## src/rtl/mmu_lsu.sv

```systemverilog
// mmu_lsu: single-request load/store unit between the CU and a word-organised SRAM.
// Splits byte addresses into word index and lane mask, pulses the SRAM, then aligns and extends read data.
module mmu_lsu #(
    parameter int ADDR_W     = 32,
    parameter int SRAM_DEPTH = 128,
    parameter int SRAM_LAT   = 1,
    localparam int SRAM_AW   = $clog2(SRAM_DEPTH)
) (
    input  logic               soc_clk,
    input  logic               soc_rst,
    input  logic               MMU_stall,
    input  logic               MMU_flush,
    input  logic               CU_req,
    input  logic               CU_we,
    input  logic [1:0]         CU_size,
    input  logic               CU_unsigned,
    input  logic [ADDR_W-1:0]  CU_address,
    input  logic [31:0]        CU_dat_in,
    output logic [31:0]        CU_dat_out,
    output logic               MMU_ready,
    output logic               MMU_misalign,
    output logic               MMU_oob,
    output logic [SRAM_AW-1:0] SRAM_addr_sel,
    output logic [3:0]         SRAM_byte_sel,
    output logic [31:0]        SRAM_dat_in,
    input  logic [31:0]        SRAM_dat_out,
    output logic               read_pulse,
    output logic               write_pulse
);
    localparam int CNT_W = (SRAM_LAT > 1) ? $clog2(SRAM_LAT) : 1;
    localparam logic [ADDR_W-1:0] DEPTH_C  = ADDR_W'(SRAM_DEPTH);
    localparam logic [CNT_W-1:0]  CNT_LOAD = CNT_W'(SRAM_LAT - 1);
    localparam logic [CNT_W-1:0]  CNT_ZERO = CNT_W'(0);
    localparam logic [CNT_W-1:0]  CNT_ONE  = CNT_W'(1);

    typedef enum logic [1:0] {IDLE = 2'd0, ISSUE = 2'd1, WAIT = 2'd2, DONE = 2'd3} state_t;

    state_t            state_r, state_nx, fsm_nx;
    logic [CNT_W-1:0]  cnt_r;
    logic              we_r, uns_r, mis_r, oob_r;
    logic [1:0]        size_r, off_r;
    logic [ADDR_W-1:0] word_s;
    logic [1:0]        off_s;
    logic [3:0]        mask_s;
    logic              mis_s, oob_s, capture_s, data_done_s;

    // Sign- or zero-extend a right-justified sub-word read; size 11 never reaches here.
    function automatic logic [31:0] extend(input logic [31:0] raw, input logic [1:0] size,
                                           input logic uns);
        logic [31:0] res;
        case (size)
            2'b00:   res = {{24{raw[7] & ~uns}}, raw[7:0]};
            2'b01:   res = {{16{raw[15] & ~uns}}, raw[15:0]};
            default: res = raw;
        endcase
        return res;
    endfunction

    assign word_s      = {2'b00, CU_address[ADDR_W-1:2]};
    assign off_s       = CU_address[1:0];
    assign oob_s       = (word_s >= DEPTH_C);
    assign capture_s   = (state_r == IDLE) & CU_req & ~MMU_stall & ~MMU_flush;
    assign data_done_s = (state_r == WAIT) & (cnt_r == CNT_ZERO) & ~MMU_flush;

    assign MMU_ready    = (state_r == DONE);
    assign MMU_misalign = (state_r == DONE) & mis_r;
    assign MMU_oob      = (state_r == DONE) & oob_r;

    // Lane mask and alignment check for the request presented on the CU inputs.
    always_comb begin
        mask_s = 4'b0000;
        mis_s  = 1'b1;
        case (CU_size)
            2'b00:   begin mask_s = 4'b0001 << off_s; mis_s = 1'b0;               end
            2'b01:   begin mask_s = 4'b0011 << off_s; mis_s = off_s[0];           end
            2'b10:   begin mask_s = 4'b1111 << off_s; mis_s = (off_s != 2'b00);   end
            default: begin mask_s = 4'b0000;          mis_s = 1'b1;               end
        endcase
    end

    // State register.
    always_ff @(posedge soc_clk) begin
        if (soc_rst) begin
            state_r <= IDLE;
        end else begin
            state_r <= state_nx;
        end
    end

    // Next-state and SRAM strobe decode; a stalled ISSUE holds and defers its pulse.
    always_comb begin
        fsm_nx      = state_r;
        read_pulse  = 1'b0;
        write_pulse = 1'b0;
        case (state_r)
            IDLE: begin
                if (capture_s) begin
                    fsm_nx = (mis_s | oob_s) ? DONE : ISSUE;
                end else begin
                    fsm_nx = IDLE;
                end
            end
            ISSUE: begin
                if (MMU_stall) begin
                    fsm_nx = ISSUE;
                end else if (we_r) begin
                    write_pulse = 1'b1;
                    fsm_nx      = DONE;
                end else begin
                    read_pulse = 1'b1;
                    fsm_nx     = WAIT;
                end
            end
            WAIT: begin
                if (cnt_r == CNT_ZERO) begin
                    fsm_nx = DONE;
                end else begin
                    fsm_nx = WAIT;
                end
            end
            DONE: begin
                if (MMU_stall) begin
                    fsm_nx = DONE;
                end else begin
                    fsm_nx = IDLE;
                end
            end
            default: fsm_nx = IDLE;
        endcase
        state_nx = MMU_flush ? IDLE : fsm_nx;
    end

    // Read-latency counter, loaded as the read strobe fires.
    always_ff @(posedge soc_clk) begin
        if (soc_rst) begin
            cnt_r <= CNT_ZERO;
        end else if (read_pulse) begin
            cnt_r <= CNT_LOAD;
        end else if ((state_r == WAIT) && (cnt_r != CNT_ZERO)) begin
            cnt_r <= cnt_r - CNT_ONE;
        end else begin
            cnt_r <= cnt_r;
        end
    end

    // Request capture, SRAM drive registers and read-data return.
    always_ff @(posedge soc_clk) begin
        if (soc_rst) begin
            we_r          <= 1'b0;
            uns_r         <= 1'b0;
            mis_r         <= 1'b0;
            oob_r         <= 1'b0;
            size_r        <= 2'b00;
            off_r         <= 2'b00;
            SRAM_addr_sel <= {SRAM_AW{1'b0}};
            SRAM_byte_sel <= 4'b0000;
            SRAM_dat_in   <= 32'h0000_0000;
            CU_dat_out    <= 32'h0000_0000;
        end else begin
            if (capture_s) begin
                we_r          <= CU_we;
                uns_r         <= CU_unsigned;
                mis_r         <= mis_s;
                oob_r         <= oob_s;
                size_r        <= CU_size;
                off_r         <= off_s;
                SRAM_addr_sel <= word_s[SRAM_AW-1:0];
                SRAM_byte_sel <= mask_s;
                SRAM_dat_in   <= CU_dat_in << {off_s, 3'b000};
            end
            if (data_done_s) begin
                CU_dat_out <= extend(SRAM_dat_out >> {off_r, 3'b000}, size_r, uns_r);
            end
        end
    end
endmodule

```

## config.mk

```make
export PLATFORM = ihp-sg13g2
export DESIGN_NAME = mmu_lsu
export DESIGN_NICKNAME = d
export VERILOG_FILES = /design/src/rtl/mmu_lsu.sv
export SDC_FILE = /design/constraint.sdc
export NUM_CORES = 1
export LEC_CHECK = 0
export BUFFER_PORTS_ARGS = -buffer_cell sg13g2_buf_1
export CAP_MARGIN = 30
export CORE_UTILIZATION = 50
export CTS_CLUSTER_SIZE = 4
export DETAILED_ROUTE_END_ITERATION = 16
export PLACE_DENSITY = 0.81
export SLEW_MARGIN = 20
export SYNTH_ARGS = -nofsm -noshare
export SYNTH_HDL_FRONTEND = slang
export SYNTH_SLANG_ARGS = --single-unit
```

## constraint.sdc

```tcl
create_clock -name soc_clk -period 3.6 [get_ports soc_clk]
set_clock_uncertainty 0.15 [all_clocks]
set_input_delay 0.54 -clock soc_clk [delete_from_list [all_inputs] [get_ports soc_clk]]
set_output_delay 0.54 -clock soc_clk [all_outputs]
set_load 0.005 [all_outputs]
```

==> results of run 1 <==
==> cell type report <==
cell class / count / share of cell area
Inverter: 29 / 0.01441
Clock buffer: 17 / 0.03538
Tie cell: 86 / 0.05635
Multi-Input combinational cell: 384 / 0.3520
Clock inverter: 10 / 0.004914
Timing Repair Buffer: 239 / 0.1566
Sequential cell: 86 / 0.3803
==> power groups by stage <==
stage               sequential, W  clock [W]  combinational, W
CTS                       0.00133   0.000614          0.000178
floorplan                 0.00134          0          0.000121
detailed placement        0.00135          0          0.000177
finish                    0.00133   0.000601          0.000181
global route              0.00133   0.000655          0.000201
global placement          0.00135          0          0.000172
==> cell families (layout without fill, tap and decap cells) <==
| kind of cell | after synthesis | count (layout) | synth area share |
|---|---|---|---|
| buf+inv | 81 | 295 | 0.09321 |
| mux | 37 | 37 | 0.07518 |
| flops | 86 | 86 | 0.4705 |
| simple gates | 235 | 235 | 0.2237 |
| compound gates | 111 | 111 | 0.1349 |
| other cells | 1 | 86 | 0.0008106 |
| xor+xnor | 1 | 1 | 0.001621 |
==> layout by cell type (no fill, tap or decap), drive strengths merged <==
cell    Yosys  routed
a22oi       7       7
nand3      49      49
tiehi       1      86
and2        4       4
nand2b     19      19
buf        52     256
nand2      85      85
nor2b       3       3
a21oi      68      68
nor4        8       8
or4         1       1
a21o        1       1
dfrbpq     86      86
mux2       37      37
nor2       18      18
inv        29      39
or2        22      22
a221oi     33      33
xnor2       1       1
o21ai       2       2
nor3       19      19
or3         2       2
and3        2       2
nand4       3       3
==> critical path, stage by stage <==
cell and delay, ns:
buf_1 0.11, nor2_1 0.10, nand3_1 0.25, buf_1 0.20
buf_1 0.15, buf_1 0.14, buf_1 0.17, nand2_1 0.07
a21oi_1 0.06
==> worst min-delay path by stage <==
stage	startpoint	endpoint	slack, ns	depth (start not counted)
2_1_floorplan	mis_r	mis_r	0.13	2
3_3_place_gp	SRAM_dat_in[1]	SRAM_dat_in[1]	0.13	2
3_5_place_dp	SRAM_dat_in[1]	SRAM_dat_in[1]	0.14	2
4_1_cts	SRAM_dat_in[1]	SRAM_dat_in[1]	0.15	2
5_1_grt	SRAM_addr_sel[4]	SRAM_addr_sel[4]	0.17	2
6_report	SRAM_byte_sel[3]	SRAM_byte_sel[3]	0.15	2
==> sequential cells by signal, summed over array words and instances (netlist names) <==
register       count
CU_dat_out        32
SRAM_addr_sel      7
SRAM_byte_sel      4
SRAM_dat_in       32
cnt_r              1
mis_r              1
off_r              2
oob_r              1
size_r             2
state_r            2
uns_r              1
we_r               1
==> metal layers <==
metal / wire (µm) / vias to the layer above / track usage
Metal5: 21 / - / 0
Metal4: 1081 / 3 / 0.005929
Metal3: 8721 / 166 / 0.1435
Metal2: 11380 / 2174 / 0.2687
Metal1: - / 2493 / -
==> per-stage QoR <==
step | cell area (µm²) | util | setup WS [ns]
2_1_floorplan | 9571 | - | 2.154
3_3_place_gp | 10630 | 0.6022 | 1.629
3_5_place_dp | 10630 | 0.6022 | 1.557
4_1_cts | 11080 | 0.6274 | 1.906
5_1_grt | 11080 | 0.6274 | 1.764
6_report | 11080 | 0.6274 | 1.868
==> reports/qor.yml, run 1 <==
critical_path:
  crit_arrival_ns: 1.79
  ff2ff_path_depth: 8
  ff2ff_setup_slack_ns: 1.92
  crit_start: "MMU_flush"
  r2r-end: "SRAM_addr_sel[5]"
  crit_fanout: 8
  crit_path_end: "SRAM_addr_sel[5]"
  critPathRequiredTime_ns: 3.66
  start_kind: "input port"
  critPathKind: "input port to flip-flop"
  timing.rr.start: "state_r[1]"
  worst_setup_path_end_kind: "flip-flop"
timing:
  post-route-period-util: 0.4810
  drv_fanout: 1
  worstMarginPinSlew_ns: 0.3337
  worst_hold_slack_ns: 0.1459
  setup_viol: 0
  drv_slew: 0
  timing.max_slew.rel_slack: 0.8669
  setup_tns_ns: 0
  rsz0062_at_grt: "no"
  fin_crit_ns: 1.732
  hold_viol_final: 0
  max_freq_ghz: 0.5775
routing:
  viasPerCell: 5.683
  drt-total-wl_mm: 21.21
  drt_iter0_drc: 320
  num_vias: 4836
  dr.pass1.iters: 6
  wl_per_cell_um: 24.92
  route.antenna.remaining_nets: 0
  drc: 0
cts:
  clock_latency_ns: 0.33
  post-cts-setup-buffers: 0
  cts.sinks: 86
  cts_resized: 0
  cts.hold.buffers_added: 0
  cts_made_buffers: 17
  cts_tree: "built"
  path_clk_slew_ns: 0.03
  clock_tree.root_cell: "buf_4"
  htree_levels: 4
  clockBufferDepth: 2
worst_hold_path:
  hp-class: "flip-flop to flip-flop"
floorplanning:
  design.core.area_um2: 17650
  ios: 185
  row_count: 35
  die_w_um: 168.8
  die_area_um2: 28500
  die_h_um: 168.8
  taps: 0
  start_util: 0.5072
place:
  place.gp.congestion: 0.5682
  dp_cells: 824
  hpwl_mm: 17.81
  io_buffers: 184
outcome:
  violations: "fanout limit"
  status: "finished with violations"
final_layout:
  layout.nets: 948
  final_cells: 851
  multiInputGateArea_um2: 3899
  regArea_um2: 4213
  antenna_cells: 0
  drive_above_1_share: 0.02820
  areaGrowthSynthToFinish_pct: 23.71
  fill_cells: 978
synthesis:
  yosys.area.top_type: "dfrbpq_1"
  ys_seq_area_frac: 0.4705
  yosys_most_used_dff: "dfrbpq_1"
  syn_area_um2: 8954
  ys_types: 34
  ys_ff_latch: 86
  ys_top_cells_by_area: "dfrbpq_1 47%, mux2_1 7.3%, nand2_1 6.9%"
  synth_top_area_frac: 0.4705
  yosysMostFrequentCell: "dfrbpq_1"
  synthTopCellsByCount: "86 x dfrbpq_1, 85 x nand2_1, 67 x a21oi_1"
  synth_warnings: 1
  synthCells: 552
  avgSynthCellArea_um2: 16.22
pwr:
  switching_power_w: 0.0003731
  ir_worst_vdd_v: 0.005438
  combPwrFrac: 0.085
  cellLeakagePower_nw: 449.8
  power_w: 0.002114
  intPower_w: 0.001740
  swShare: 0.1765
  p_per_area_nw_per_um2: 190.9
  seqPwrFrac: 0.630
  power.share.clock: 0.284
global_routing:
  grt_max_degree: 17
  antenna_found_initial: 0
  grt_pass1_wl_mm: 32.80
  grtUsageTotal: 0.1007
  grt_pass1_vias: 4923
  grt_overflow: 0
flow_run:
  max_cap_violations: 0
Power figures use the tool's default switching activity.
==> run 2: changes to the inputs <==
clock period = 1.78 ns   (was 3.6 ns; I/O delays follow)
==> run 2 against run 1 <==
Net effect: the flow still finishes with violations (fanout limit); via count up 3.5%; clock power up 100%; critical path type unchanged; clock-buffer cell count unchanged; final cell count up 3.6%; global-route usage up 0.60 points; sequential share of layout area down 1.3 points; worst hold slack worse by 0.12 ns; register-to-register slack worse by 1.6 ns; first-iteration DRC count up 41%; sequential power up 100%; setup slack worse by 1.7 ns.
==> reports/qor.yml, run 2 (synthesis gave the netlist of run 1 again) <==
outcome:
  violations: "fanout limit"
  status: "finished with violations"
critical_path:
  worst_setup_path_end_kind: "flip-flop"
  crit_arrival_ns: 1.68
  cp_slowest_stage_delay_ns: 0.36
  start_kind: "input port"
  crit_path_top_delay_cell: "dlygate4sd3_1"
  crit_top_cell: "buf_1"
  critPathRequiredTime_ns: 1.83
  ff2ff_path_depth: 6
  crit_fanout: 8
  critPathKind: "input port to flip-flop"
  crit_path_cell_trace: "dlygate4sd3_1 -> buf_1 -> nor2_1 -> and3_1 -> buf_1 -> buf_1 -> nand3_1 -> a21oi_1"
cts:
  cts_tree: "built"
  htree_levels: 4
  clock_latency_ns: 0.33
  cts_made_buffers: 17
  path_clk_slew_ns: 0.04
  clock_tree.root_cell: "buf_4"
  clockBufferDepth: 2
  post-cts-setup-buffers: 0
  cts.sinks: 86
timing:
  max_freq_ghz: 0.6141
  drv_slew: 0
  worstMarginPinSlew_ns: 0.3261
  drv_fanout: 1
  post-route-period-util: 0.9148
  hold_viol_final: 0
  worst_hold_slack_ns: 0.02302
  timing.max_slew.rel_slack: 0.8699
  setup_tns_ns: 0
  fin_crit_ns: 1.628
  setup_viol: 0
  rsz0062_at_grt: "no"
final_layout:
  antenna_cells: 0
  layout_commonest_cell: "buf_1"
  areaGrowthSynthToFinish_pct: 28.10
  final_cell_mix: "249 x buf_1, 86 x dfrbpq_1, 86 x tiehi"
  layout.nets: 979
  top_regs: "CU_dat_out: 32 flops, SRAM_dat_in: 32 flops, SRAM_addr_sel: 7 flops"
  drive_above_1_share: 0.03061
  design_area_um2: 11470
routing:
  num_vias: 5005
  drt_iter0_drc: 452
  drt-total-wl_mm: 22.28
  route.antenna.remaining_nets: 0
  drc: 0
  wl_per_cell_um: 25.26
  viasPerCell: 5.675
  dr.pass1.iters: 5
floorplanning:
  row_count: 35
  design.core.area_um2: 17650
  taps: 0
  ios: 185
  die_w_um: 168.8
  die_area_um2: 28500
  start_util: 0.5072
  die_h_um: 168.8
global_routing:
  grt_pass1_vias: 4963
  grt_pass1_wl_mm: 34.56
  grt_overflow: 0
  gr-usage-metal3: 0.1461
  busiest_layer: "Metal2"
  antenna_found_initial: 0
  grt_max_degree: 17
  globalRoutemetal4Util: 0.004006
  grt_util_metal2: 0.2948
  grtUsageTotal: 0.1067
worst_hold_path:
  hold_depth: 3
  hp-class: "input port to flip-flop"
place:
  io_buffers: 184
  hpwl_mm: 18.37
  place.gp.congestion: 0.5651
  placed_cell_area_um2: 10730
pwr:
  cellLeakagePower_nw: 439.6
  ir_worst_vdd_v: 0.009180
  p_per_area_nw_per_um2: 375.2
flow_run:
  max_cap_violations: 0
==> run 2: cell types whose count changed in the layout (fill, tap and decap cells not counted) <==
| cell | delta |
|---|---|
| buf_2 | +3 |
| buf_1 | +10 |
| dlygate4sd3_1 | +18 |
==> run 2: path summary, 6_finish.rpt <==
path | startpoint | endpoint | slack [ns]
min | CU_dat_in[4] | SRAM_dat_in[4] | 0.02
max | MMU_flush | SRAM_dat_in[12] | 0.15
min reg2reg | SRAM_dat_in[3] | SRAM_dat_in[3] | 0.14
max reg2reg | state_r[1] | SRAM_dat_in[12] | 0.30
==> run 2: what timing repair did <==
item,in CTS,in global routing
hold buffers,18,0
hold endpoints to repair,19,0
setup endpoints to repair,0,0
resized for setup,0,0
==> run 2: cell type report <==
cell class | instances | area, µm²
Clock buffer | 17 | 391.9
Clock inverter | 10 | 54.43
Fill cell | 925 | 6183
Inverter | 29 | 159.7
Multi-Input combinational cell | 384 | 3899
Sequential cell | 86 | 4213
Tie cell | 86 | 624.2
Timing Repair Buffer | 270 | 2128
==> run 2: stage by stage <==
step | total power, W | cells | setup slack [ns] | util
finish | 0.004304 | 882 | 0.1516 | 0.6497
global route | 0.004452 | 882 | 0.1076 | 0.6497
floorplan | 0.002963 | 637 | 0.6057 | -
detailed placement | 0.003087 | 837 | 0.2118 | 0.6078
CTS | 0.004323 | 882 | 0.1806 | 0.6497
global placement | 0.003073 | 837 | 0.2571 | 0.6078
==> run 2: power breakdown <==
part	switching [W]	internal (W)
Combinational	0.000223	0.000176
Clock	0.000516	0.000694
Sequential	0.0000192	0.00267
Total	0.000758	0.00355
==> run 2: critical path, delay by kind of cell <==
kind,cells,cell delay (ns)
and+or+nand+nor,3,0.45
buffers and inverters,4,0.88
AOI/OAI and AO/OA,1,0.09
==> run 2: layer usage <==
layer	up-vias	wire length (µm)	share of wire
Metal2	2237	12270	0.55
Metal3	204	8848	0.40
Metal5	-	25	0.0011
Metal4	2	1132	0.051
Metal1	2562	-	-
